[config.mk]
export PLATFORM = asap7
export DESIGN_NAME = toggle_cover_collector
export DESIGN_NICKNAME = d
export VERILOG_FILES = /design/src/rtl/toggle_cover_collector.sv
export SDC_FILE = /design/constraint.sdc
export NUM_CORES = 1
export LEC_CHECK = 0
export ABC_AREA = 0
export BUFFER_PORTS_ARGS = -buffer_cell BUFx2_ASAP7_75t_R
export CAP_MARGIN = 30
export CORE_MARGIN = 2.5
export CORE_UTILIZATION = 50
export CORNER = WC
export CTS_CLUSTER_SIZE = 10
export DETAILED_ROUTE_END_ITERATION = 7
export PLACE_DENSITY_LB_ADDON = 0.2
export SLEW_MARGIN = 10
export SYNTH_ARGS = -nofsm -noshare
export SYNTH_HDL_FRONTEND = slang
export SYNTH_SLANG_ARGS = --single-unit
[constraint.sdc]
# times in ps, capacitances in fF
create_clock -name clock -period 2000 [get_ports clock]
set_clock_uncertainty 10 [all_clocks]
set_input_delay 100 -clock clock [delete_from_list [all_inputs] [get_ports clock]]
set_output_delay 100 -clock clock [all_outputs]
set_load 0.5 [all_outputs]
[src/rtl/toggle_cover_collector.sv]
// ============================================================================
// toggle_cover_collector: sticky first-hit detector serialising cover indices
// Rev 1.0
// ============================================================================
`default_nettype none

module toggle_cover_collector #(
    parameter int WIDTH       = 37,
    parameter int COVER_INDEX = 0,
    parameter int INDEX_W     = 32,
    parameter int COUNT_W     = 16
) (
    input  logic               clock,
    input  logic               reset,
    input  logic [WIDTH-1:0]   valid,
    input  logic               clear,
    output logic               out_valid,
    input  logic               out_ready,
    output logic [INDEX_W-1:0] out_index,
    output logic [COUNT_W-1:0] covered_count,
    output logic               all_covered
);

    localparam int    c_BIT_W     = (WIDTH > 1) ? $clog2(WIDTH) : 1;
    localparam int    c_CNT_W     = $clog2(WIDTH + 1);
    localparam longint c_MAX_INDEX = longint'(COVER_INDEX) + longint'(WIDTH) - 1;

    generate
        if ((c_MAX_INDEX >> INDEX_W) != 0) begin : g_index_overflow
            $error("toggle_cover_collector: COVER_INDEX + WIDTH - 1 does not fit in INDEX_W");
        end
        if (longint'(WIDTH) >= (longint'(1) << COUNT_W)) begin : g_count_overflow
            $error("toggle_cover_collector: WIDTH must be below 2**COUNT_W");
        end
    endgenerate

    logic [WIDTH-1:0]   r_covered;
    logic [WIDTH-1:0]   r_pending;
    logic               r_out_valid;
    logic [INDEX_W-1:0] r_out_index;
    logic [COUNT_W-1:0] r_count;
    logic               r_all_covered;

    logic [WIDTH-1:0]   w_new;
    logic [WIDTH-1:0]   w_covered_next;
    logic [WIDTH-1:0]   w_sel_mask;
    logic [WIDTH-1:0]   w_pend_left;
    logic [c_BIT_W-1:0] w_sel_idx;
    logic [c_CNT_W-1:0] w_new_cnt;
    logic [COUNT_W:0]   w_sum;
    logic [COUNT_W-1:0] w_count_next;
    logic               w_load;
    logic               w_any_pending;

    always_comb begin
        w_new          = valid & ~r_covered;
        w_covered_next = r_covered | valid;
        w_load         = !r_out_valid || out_ready;
        w_any_pending  = |r_pending;
        // Two's-complement trick isolates the lowest pending bit.
        w_sel_mask     = r_pending & (~r_pending + WIDTH'(1));
        w_pend_left    = w_load ? (r_pending & ~w_sel_mask) : r_pending;

        w_sel_idx = '0;
        for (int i = WIDTH - 1; i >= 0; i--) begin
            if (r_pending[i]) begin
                w_sel_idx = c_BIT_W'(i);
            end
        end

        w_new_cnt = '0;
        for (int i = 0; i < WIDTH; i++) begin
            w_new_cnt = w_new_cnt + c_CNT_W'(w_new[i]);
        end

        w_sum        = {1'b0, r_count} + (COUNT_W + 1)'(w_new_cnt);
        w_count_next = w_sum[COUNT_W] ? {COUNT_W{1'b1}} : w_sum[COUNT_W-1:0];
    end

    always_ff @(posedge clock) begin
        if (reset) begin
            r_covered     <= '0;
            r_pending     <= '0;
            r_out_valid   <= 1'b0;
            r_out_index   <= '0;
            r_count       <= '0;
            r_all_covered <= 1'b0;
        end else if (clear) begin
            r_covered     <= '0;
            r_pending     <= '0;
            r_count       <= '0;
            r_all_covered <= 1'b0;
            // A stalled beat survives clear; only its acceptance frees the slot.
            if (w_load) begin
                r_out_valid <= 1'b0;
            end
        end else begin
            r_covered     <= w_covered_next;
            r_pending     <= w_pend_left | w_new;
            r_count       <= w_count_next;
            r_all_covered <= &w_covered_next;
            if (w_load) begin
                r_out_valid <= w_any_pending;
                if (w_any_pending) begin
                    r_out_index <= INDEX_W'(COVER_INDEX) + INDEX_W'(w_sel_idx);
                end
            end
        end
    end

    assign out_valid     = r_out_valid;
    assign out_index     = r_out_index;
    assign covered_count = r_count;
    assign all_covered   = r_all_covered;

endmodule

`default_nettype wire

### Word level (Yosys, flattened, before mapping)

Index checks and enable logic that the tools add are counted.

| storage, ports and cells | value |
|---|---|
| flip-flop bits (word level) | 98 |
| output and inout bits | 50 |
| word-level logic and storage cells | 101 |

| operators by class | value |
|---|---|
| add/sub/neg operators | 38 |
| mux-type cells | 42 |
| bitwise operators | 9 |
| reductions and logical operators | 6 |

Operators by type and width:

| cell | count |
|---|---|
| two-way mux 6 bit | 37 |
| adder 6 x 1 -> 6 bit | 31 |
| AND 37 bit | 3 |
| inverter 37 bit | 3 |
| bitwise OR 37 bit | 2 |
| adder 37 x 1 -> 37 bit, second input constant | 1 |
| two-way mux 37 bit | 1 |
| AND reduction 37 bit | 1 |
| OR reduction 37 bit | 1 |
| adder 16 x 6 -> 17 bit | 1 |
| two-way mux 16 bit | 1 |
| adder 5 x 1 -> 6 bit | 1 |
| adder 4 x 1 -> 5 bit | 1 |
| adder 3 x 1 -> 4 bit | 1 |
| adder 2 x 1 -> 3 bit | 1 |
| two-way mux 1 bit | 3 |
| AND reduction 3 bit | 1 |
| adder 1 x 1 -> 2 bit | 1 |
| OR reduction 2 bit | 1 |
| logical NOT 1 bit | 1 |
| logical OR 1 bit | 1 |
| inverter 1 bit | 1 |

### Logic depth before layout (Yosys ltp)

Gate-level depths: netlist of the first run.

| depth | value |
|---|---|
| word-level depth | 40 |
| gate-level depth with buffers | 26 |

### Worst setup path before layout of the first run

OpenSTA, ideal clock, no wires.

| timing path | value |
|---|---|
| path kind | in2reg |
| from | input port valid[2] |
| to | register r_count[11], in the netlist covered_count[11] |
| arrival | 1454.5 ps |
| setup slack | 507.3 ps |
| stages on the path | 25 |
| path buffers | 2 |
| path through | NAND2x1 -> FAx1 -> FAx1 -> FAx1 -> INVx1 -> FAx1 -> INVx1 -> FAx1 -> FAx1 -> INVx1 -> FAx1 -> OR2x2 -> BUFx2 -> FAx1 -> INVx1 -> OA21x2 -> OR3x1 -> AO21x1 -> MAJx2 -> AND2x2 -> AO21x1 -> NOR2x1 -> BUFx2 -> OA21x2 -> OA21x2 |

| between the ends | value |
|---|---|
| word-level cells in the longest chain between the ends | 38 |

RTL lines:

| element | line | text |
|---|---|---|
| from (decl) | 15 | `input logic [WIDTH-1:0] valid,` |
| AND 37 bit | 56 | `w_new = valid & ~r_covered;` |
| adder 2 x 1 -> 3 bit | 73 | `w_new_cnt = w_new_cnt + c_CNT_W'(w_new[i]);` |
| adder 3 x 1 -> 4 bit | 73 |  |
| adder 4 x 1 -> 5 bit | 73 |  |
| adder 5 x 1 -> 6 bit | 73 |  |
| adder 6 x 1 -> 6 bit (31 in series) | 73 |  |
| adder 16 x 6 -> 17 bit | 76 | `w_sum = {1'b0, r_count} + (COUNT_W + 1)'(w_new_cnt);` |
| two-way mux 16 bit | 77 | `w_count_next = w_sum[COUNT_W] ? {COUNT_W{1'b1}} : w_sum[COUNT_W-1:0];` |
| to (signal assigned) | 100 | `r_count <= w_count_next;` |
| to (decl) | 41 | `logic [COUNT_W-1:0] r_count;` |

Every way passes these cells.
A chain may end at the register's enable or synchronous reset.

### Worst setup path in the final report of the first run

| timing path | value |
|---|---|
| from | register r_covered[6] |
| to | register r_count[11], in the netlist covered_count[11] |

| between the ends | value |
|---|---|
| word-level cells in the longest chain between the ends | 35 |

RTL lines:

| element | line | text |
|---|---|---|
| from (decl) | 37 | `logic [WIDTH-1:0] r_covered;` |
| from (signal assigned) | 98 | `r_covered <= w_covered_next;` |
| inverter 37 bit | 56 |  |
| AND 37 bit | 56 |  |
| adder 6 x 1 -> 6 bit (31 in series) | 73 |  |
| adder 16 x 6 -> 17 bit | 76 |  |
| two-way mux 16 bit | 77 |  |

Every way passes these cells.

==> results_dict.tcl, run 1 <==
set metrics [dict create \
    core_um2 170 \
    critPathMaxFanout 14 \
    post_drt_via_cell_ratio 6.98 \
    max-slew-margin-rel_pct 33.4 \
    clk_pin_slew_ps 44 \
    cp.required_ps 2069 \
    final_core_util_pct 55.3 \
    synth.cell_area_um2 86.9 \
    fin_tns_setup_ps 0 \
    cts_resized 0 \
    period_minus_slack_ps 1584 \
    grt_pass1_vias 5775 \
    drv_slew 0 \
    startpoint_type "register" \
    cts_root_buf "BUFx4" \
    holdWs_ps 12.9 \
    num_antenna_cells 0 \
    grt_remaining_overflow 0 \
    crit_arrival_ps 1652 \
    io_pins 91 \
    area_delta_synth_final_pct 8.19 \
    drv_cap 0 \
    place.port_buffers 64 \
    finalSetupViolations 0 \
    hold_path.class "primary input to register" \
    fmax_mhz 631 \
    die_area_um2 331 \
    async_flop_share_pct 0 \
    p_leak_nw 1070 \
    gp_congestion 0.575 \
    drive_above_1_share_pct 35.1 \
    clk_latency_ps 98 \
    cts_buffers 9 \
    p_total_uw 299 \
    cts_setup_buffers 0 \
    placed_cell_area_um2 91.9 \
    wire_per_inst_um 2.13 \
    crit_path_end_kind "register" \
    ir_worst_vdd_v 0.00283 \
    final_common_cell "INVx1" \
    drtAntennaViolNets 0 \
    rows 48 \
    powerDensity_mw_per_mm2 3180 \
    avgSynthCellArea_um2 0.122 \
    drtIter0Drc 133 \
    nNetsFinal 836 \
    dpl.cell_count 848 \
    path_class "register to register" \
    cts_sinks 98 \
    drc 0 \
    die_w_um 18.2 \
    final_cell_mix "122 x INVx1, 98 x DFFHQNx1, 82 x OA21x2, 68 x BUFx2, 39 x AND2x2" \
    final_area_um2 94.0 \
    cts_max_level 3 \
    synth_warnings 1 \
    vias 6042 \
    die_y_um 18.2 \
    post-place-ws_ps 376 \
    start_util_pct 51.1 \
    grt_pass1_wl_mm 2.88 \
    track_usage_pct 6.83 \
    finalCritPeriodShare_pct 79.2 \
    ys_seq_area_share_pct 32.9 \
    synthCells 712 \
    cts_tree "done" \
    firstDrtPassIters 3 \
    cts_buffer_depth 2 \
    hold_viol_final 0 \
    layout.cells.non_filler 866 \
    worst_pin_slew_ps 213 \
    rsz0062_at_grt "false" \
    setup_ws_ps 416 \
    grt_max_degree 71 \
    wl_mm 1.85 \
    hold_buffers 0 \
    dp_hpwl_mm 1.50 \
    ys.flop_type "DFFHQNx1" \
    ys_ff_latch 98 \
    status "finished, final reports clean" \
    ys_types 35 \
]
-- critical path, stage by stage, from the launching register on --
cell,delay [ps]
DFFHQNx1,99
AND2x2,49
FAx1,88
INVx1,32
FAx1,106
FAx1,107
INVx1,33
FAx1,78
INVx1,31
FAx1,96
FAx1,131
INVx1,33
FAx1,117
OR2x2,61
FAx1,33
INVx1,40
OA21x2,45
OR3x1,48
AO21x1,38
MAJx2,45
AND2x2,33
AO21x1,42
NOR2x1,75
OA21x2,60
OA21x2,32
-- metal layers --
metal | part of all wire (%) | GRT usage [%] | wire, um
M2 | 36 | 14.2 | 663
M6 | 0 | 0 | 0
M7 | 0 | 0 | 0
M3 | 47 | 13.6 | 876
M5 | 6.9 | 3.19 | 128
M4 | 9.7 | 2.25 | 179
-- kinds of logic (layout without fill, tap and decap cells) --
group	Yosys count	count (layout)	synth area share, %
xor+xnor	25	25	4.61
fa+ha+maj	35	35	7.80
flops	98	98	32.9
buf+inv	172	205	10.4
simple gates	205	205	21.8
other cells	1	26	0.0503
compound gates	176	176	22.5
-- sequential cells by signal, summed over array words and instances, names as in the netlist --
register,flops
covered_count,16
out_valid,1
r_covered,37
out_index,6
all_covered,1
r_pending,37
-- layout make-up --
| class | count | area, um^2 |
|---|---|---|
| multi-input cells | 441 | 49.2 |
| clock inverters | 2 | 0.175 |
| tie cells | 26 | 1.14 |
| inverters | 122 | 5.34 |
| fillers | 906 | 76.1 |
| repair buffers | 67 | 4.93 |
| clock buffers | 14 | 1.82 |
| well taps | 96 | 2.80 |
| flip-flops and latches | 98 | 28.6 |
-- synth_stat cells, types with 9 or more instances --
cell type,instances,area (um^2)
BUFx2,46,3.35
OAI21x1,9,1.05
AND3x1,29,2.54
OAI22x1,15,2.19
XNOR2x2,19,3.05
OA211x2,12,1.40
NAND2x1,33,2.89
FAx1,30,6.12
OA21x2,82,8.37
OR3x1,15,1.31
OR4x1,11,1.12
AOI21x1,22,2.57
DFFHQNx1,98,28.6
INVx1,122,5.34
AND4x1,18,1.84
AND2x2,39,3.41
AO21x1,25,2.19
NOR2x1,32,2.80
OR2x2,12,1.05
-- final timing paths --
path | from | end | slack (ps) | depth (start not counted)
max | r_covered[6]$_SDFF_PP0_ | covered_count[11]$_SDFF_PP0_ | 416 | 24
min | reset | out_valid$_SDFFE_PP0P_ | 13 | 2
max reg2reg | r_covered[6]$_SDFF_PP0_ | covered_count[11]$_SDFF_PP0_ | 416 | 24
min reg2reg | r_covered[5]$_SDFF_PP0_ | r_covered[5]$_SDFF_PP0_ | 74 | 1
-- power breakdown --
| part | internal [mW] | switching [mW] | total (mW) |
|---|---|---|---|
| Clock | 0.0138 | 0.0153 | 0.0292 |
| Combinational | 0.120 | 0.0953 | 0.216 |
| Sequential | 0.0505 | 0.00313 | 0.0539 |
| Total | 0.184 | 0.114 | 0.299 |
Note: power is estimated with default switching activity, not from simulation.
==> run 2: changes to the inputs <==
- clock period: 2000 -> 1560 ps (I/O delays scaled with it)
==> results_dict.tcl, run 2 (same netlist as run 1, synthesis figures left out) <==
set metrics [dict create \
    cts_tree "done" \
    startpoint_type "register" \
    clk_latency_ps 98 \
    track_usage_pct 6.77 \
    hold_path.class "primary input to register" \
    r2r_setup_slack_ps 73 \
    hold_depth 2 \
    io_pins 91 \
    place.port_buffers 64 \
    core_um2 170 \
    cts_root_buf "BUFx4" \
    hold_viol_final 0 \
    min_to "r_covered[36]$_SDFF_PP0_" \
    drv_cap 0 \
    final_common_cell "INVx1" \
    cp_slowest_cell "FAx1" \
    cp.required_ps 1626 \
    crit_arrival_ps 1553 \
    power_frac_comb_pct 73.2 \
    final_cell_mix "122 x INVx1, 98 x DFFHQNx1, 98 x BUFx2, 82 x OA21x2, 39 x AND2x2" \
    power.switching_uw 148 \
    firstDrtPassIters 4 \
    period_minus_slack_ps 1487 \
    cts_sinks 98 \
    clockPowerShare_pct 9.0 \
    r2r-start "r_covered[6]$_SDFF_PP0_" \
    finalCritPeriodShare_pct 95.3 \
    num_antenna_cells 0 \
    p_leak_nw 1100 \
    critPathBufInv 6 \
    rsz0062_at_grt "false" \
    grt_pass1_vias 5685 \
    die_w_um 18.2 \
    powerDensity_mw_per_mm2 4040 \
    start_util_pct 51.1 \
    multi_input_area_um2 49.3 \
    die_area_um2 331 \
    internal-power_uw 239 \
    grt_max_degree 49 \
    grt_pass1_wl_mm 2.86 \
    reg2regPathDepth 24 \
    path_class "register to register" \
    min_from "valid[36]" \
    drc 0 \
    power.share.switching_pct 38.2 \
    drtAntennaViolNets 0 \
    area_delta_synth_final_pct 10.6 \
    die_y_um 18.2 \
    cp_slowest_stage_delay_ps 120 \
    drv_slew 0 \
    crit_top_cell "FAx1" \
    timing.rr.end "covered_count[5]$_SDFF_PP0_" \
    fmax_mhz 673 \
    cp_cell_sequence "AND2x2, FAx1, INVx1, FAx1, FAx1, INVx1, FAx1, INVx1, FAx1, FAx1, INVx1, FAx1, OR2x2, FAx1, INVx1, OA21x2, OR3x1, AND2x2, AO221x1, AND2x2, AO21x1, NOR2x2, BUFx3, OA21x2" \
    drtIter0Drc 135 \
    drive_above_1_share_pct 37.6 \
    finalSetupViolations 0 \
    clk_pin_slew_ps 42 \
    crit_family "adder cells" \
    wl_mm 1.84 \
    placed_cell_area_um2 91.9 \
    grt_remaining_overflow 0 \
    critPathMaxFanout 8 \
    cts_max_level 3 \
    wire_per_inst_um 2.05 \
    nNetsFinal 866 \
    rows 48 \
    final-seq-area_um2 28.6 \
    final_area_um2 96.1 \
    worst_pin_slew_ps 254 \
    crit_path_end_kind "register" \
    gp_congestion 0.582 \
    sequentialPowerShare_pct 17.8 \
    fillers 923 \
    vias 6172 \
    cts_buffers 9 \
    dp_hpwl_mm 1.51 \
    status "finished, final reports clean" \
    ir_worst_vdd_v 0.00281 \
    post_drt_via_cell_ratio 6.89 \
    cts_buffer_depth 2 \
    final_core_util_pct 56.5 \
    max-slew-margin-rel_pct 20.7 \
]
[run 2: worst register-to-register path, stage by stage, from the launching register on]
cell      delay [ps]
DFFHQNx1          98
AND2x2            49
FAx1              92
INVx1             35
FAx1             103
FAx1             106
INVx1             35
FAx1              79
INVx1             33
FAx1              91
FAx1              83
INVx1             29
FAx1             120
OR2x2             56
FAx1              33
INVx1             41
OA21x2            45
OR3x1             48
AND2x2            38
AO221x1           43
AND2x2            35
AO21x1            48
NOR2x2            34
BUFx3             45
OA21x2            37
[run 2: worst max path at each step]
stage | start | end | cells past startpoint
floorplan | r_covered[2]$_SDFF_PP0_ | covered_count[11]$_SDFF_PP0_ | 25
global placement | valid[2] | covered_count[0]$_SDFF_PP0_ | 24
CTS | r_covered[6]$_SDFF_PP0_ | covered_count[6]$_SDFF_PP0_ | 24
global route | r_covered[10]$_SDFF_PP0_ | covered_count[3]$_SDFF_PP0_ | 24
detailed placement | valid[2] | covered_count[2]$_SDFF_PP0_ | 24
finish | r_covered[6]$_SDFF_PP0_ | covered_count[5]$_SDFF_PP0_ | 24
[run 2: final cells by class]
cell class | instances | area share [%]
well taps | 96 | 2.91
clock inverters | 3 | 0.258
multi-input cells | 441 | 51.3
inverters | 122 | 5.56
repair buffers | 97 | 7.39
tie cells | 26 | 1.18
flip-flops and latches | 98 | 29.8
clock buffers | 13 | 1.64
[run 2: routing by layer]
| metal | GRT usage, % | part of all wire (%) | wire length, um |
|---|---|---|---|
| M4 | 3.11 | 9.7 | 178 |
| M7 | 0 | 0 | 0 |
| M5 | 2.76 | 6.5 | 120 |
| M6 | 0 | 0 | 0 |
| M2 | 13.6 | 36 | 660 |
| M3 | 13.5 | 48 | 878 |
[run 2: what timing repair did]
action,CTS,global route
hold buffers,6,20
cloned,0,0
endpoints found under the setup margin,12,13
setup buffers,1,1
pin swaps,2,7
resized for setup,0,2
hold endpoints to repair,7,20
[run 2: stage by stage]
stage	TNS [ps]	hold slack [ps]	std cells	setup slack (ps)	power, mW
4_1_cts	0	0.238	872	5.31	0.379
6_report	0	7.67	896	73.4	0.388
5_1_grt	0	0.535	896	1.23	0.404
2_1_floorplan	0	59.3	737	74.4	0.319
3_3_place_gp	0	72.1	849	0.0876	0.340
3_5_place_dp	-448	74.5	849	-44.8	0.343
[run 2: power by group through the flow]
stage / sequential, mW / clock [mW] / combinational [mW]
finish: 0.0690 / 0.0349 / 0.284
global route: 0.0693 / 0.0372 / 0.297
CTS: 0.0690 / 0.0353 / 0.275
detailed placement: 0.0714 / 0 / 0.271
global placement: 0.0713 / 0 / 0.268
floorplan: 0.0703 / 0 / 0.249
==> run 3: changes to the inputs <==
- REMOVE_ABC_BUFFERS: unset -> 1
- clock period: 1560 -> 1309 ps (I/O delays scaled with it)
==> results_dict.tcl, run 3 (same netlist as run 1, synthesis figures left out) <==
set metrics [dict create \
    io_pins 91 \
    grt_use_m3_pct 14.0 \
    layout.cells.non_filler 956 \
    cts_buffer_depth 2 \
    r2r_setup_slack_ps -121 \
    gp_congestion 0.574 \
    grt_remaining_overflow 0 \
    dpl.cell_count 906 \
    fillers 906 \
    setup_ws_ps -121 \
    core_um2 170 \
    cts_max_level 3 \
    crit_arrival_ps 1499 \
    worstSetupStartpoint "r_covered[0]$_SDFF_PP0_" \
    area_delta_synth_final_pct 16.6 \
    cts_tree "done" \
    wl_mm 1.89 \
    clk_latency_ps 98 \
    rsz0062_at_grt "true" \
    violations "setup timing" \
    rows 48 \
    grt_pass1_vias 6102 \
    track_usage_pct 7.01 \
    drv_slew 0 \
    hold_viol_final 0 \
    critPathMaxFanout 7 \
    worst_pin_slew_ps 214 \
    wire_per_inst_um 1.98 \
    final_common_cell "BUFx2" \
    power.share.switching_pct 37.0 \
    reg2regPathDepth 23 \
    firstDrtPassIters 4 \
    status "finished with violations" \
    startpoint_type "register" \
    post_drt_via_cell_ratio 6.72 \
    start_util_pct 51.1 \
    drive_above_1_share_pct 42.3 \
    r2r-start "r_covered[0]$_SDFF_PP0_" \
    busiest_layer "M2" \
    drtIter0Drc 127 \
    drtAntennaViolNets 0 \
    grtUsagem4_pct 2.88 \
    max-slew-margin-rel_pct 33.0 \
    ir_worst_vdd_v 0.00303 \
    nNetsFinal 926 \
    cts_buffers 9 \
    fin_tns_setup_ps -1701 \
    cts_root_buf "BUFx4" \
    final_cell_mix "150 x BUFx2, 122 x INVx1, 98 x DFFHQNx1, 82 x OA21x2, 38 x AND2x2" \
    min_from "out_ready" \
    power.switching_uw 175 \
    die_w_um 18.2 \
    vias 6427 \
    finalCritPeriodShare_pct 109 \
    internal-power_uw 297 \
    sequentialPowerShare_pct 17.4 \
    hold_depth 3 \
    crit_path_end_kind "register" \
    cts_sinks 98 \
    final_core_util_pct 59.6 \
    period_minus_slack_ps 1430 \
    grt_pass1_wl_mm 2.99 \
    clockPowerShare_pct 9.5 \
    fmax_mhz 699 \
    p_leak_nw 1190 \
    clk_pin_slew_ps 45 \
    drc 0 \
    cp.required_ps 1377 \
    holdWs_ps 9.06 \
    grt_use_m2_pct 15.6 \
    place.port_buffers 64 \
    hold_path.class "primary input to register" \
    dp_hpwl_mm 1.55 \
    min_to "out_valid$_SDFFE_PP0P_" \
    finalSetupViolations 16 \
    power_frac_comb_pct 73.0 \
    die_y_um 18.2 \
    grt_max_degree 57 \
    drv_cap 0 \
    post-place-ws_ps -188 \
    timing.rr.end "covered_count[11]$_SDFF_PP0_" \
    die_area_um2 331 \
    path_class "register to register" \
    num_antenna_cells 0 \
    powerDensity_mw_per_mm2 4670 \
]
## run 3: cell type report
cell class / instances / area [um^2] / area share [%]
sequential: 98 / 28.6 / 28.2
inverter: 122 / 5.34 / 5.27
clock buffer: 13 / 1.75 / 1.73
tap: 96 / 2.80 / 2.76
tie: 26 / 1.14 / 1.12
clock inverter: 3 / 0.510 / 0.504
multi-input combinational: 441 / 49.5 / 48.9
timing repair buffer: 157 / 11.7 / 11.5
## run 3: power groups by stage
stage | sequential, mW | clock (mW) | combinational, mW
after CTS | 0.0823 | 0.0457 | 0.345
final | 0.0824 | 0.0451 | 0.345
after global routing | 0.0827 | 0.0474 | 0.360
after global placement | 0.0851 | 0 | 0.330
after detailed placement | 0.0852 | 0 | 0.336
after floorplan | 0.0844 | 0 | 0.291
## run 3: repair_timing
item / in CTS / in global routing
endpoints found under the setup margin: 16 / 16
endpoints found under the hold margin: 24 / 0
setup buffers: 6 / 2
pin swaps: 19 / 5
cloned: 1 / 0
hold buffers: 25 / 0
resized for setup: 7 / 2
## run 3: worst max-delay path, stage by stage, from the launching register on
cell and delay [ps]:
DFFHQNx1 92, NAND2x1 40, FAx1 116, FAx1 117
FAx1 104, INVx1 31, FAx1 72, INVx1 32
FAx1 98, FAx1 93, INVx1 30, FAx1 84
OR2x2 56, FAx1 35, INVx1 40, OA21x2 45
OR3x1 48, AND2x2 36, AO221x1 46, AND2x4 32
AO21x2 42, NOR2x2 34, OA21x2 43, OA21x2 31
## run 3: worst max path at each step
stage / cells after the start / end
after floorplan: 23 / covered_count[11]$_SDFF_PP0_
after CTS: 23 / covered_count[10]$_SDFF_PP0_
after global routing: 23 / covered_count[11]$_SDFF_PP0_
after detailed placement: 24 / covered_count[2]$_SDFF_PP0_
after global placement: 24 / covered_count[4]$_SDFF_PP0_
final: 23 / covered_count[11]$_SDFF_PP0_
## run 3: layer usage
layer / wire length [um] / vias to the layer above
M7: 0 / -
M4: 196 / 60
M6: 0 / 0
M1: - / 2529
M2: 747 / 3487
M3: 889 / 351
M5: 59 / 0
## run 3: through the flow
stage	total power, mW	area, um^2
after floorplan	0.375	84.3
after global placement	0.415	96.1
after detailed placement	0.421	96.1
after CTS	0.473	101
after global routing	0.490	101
final	0.473	101
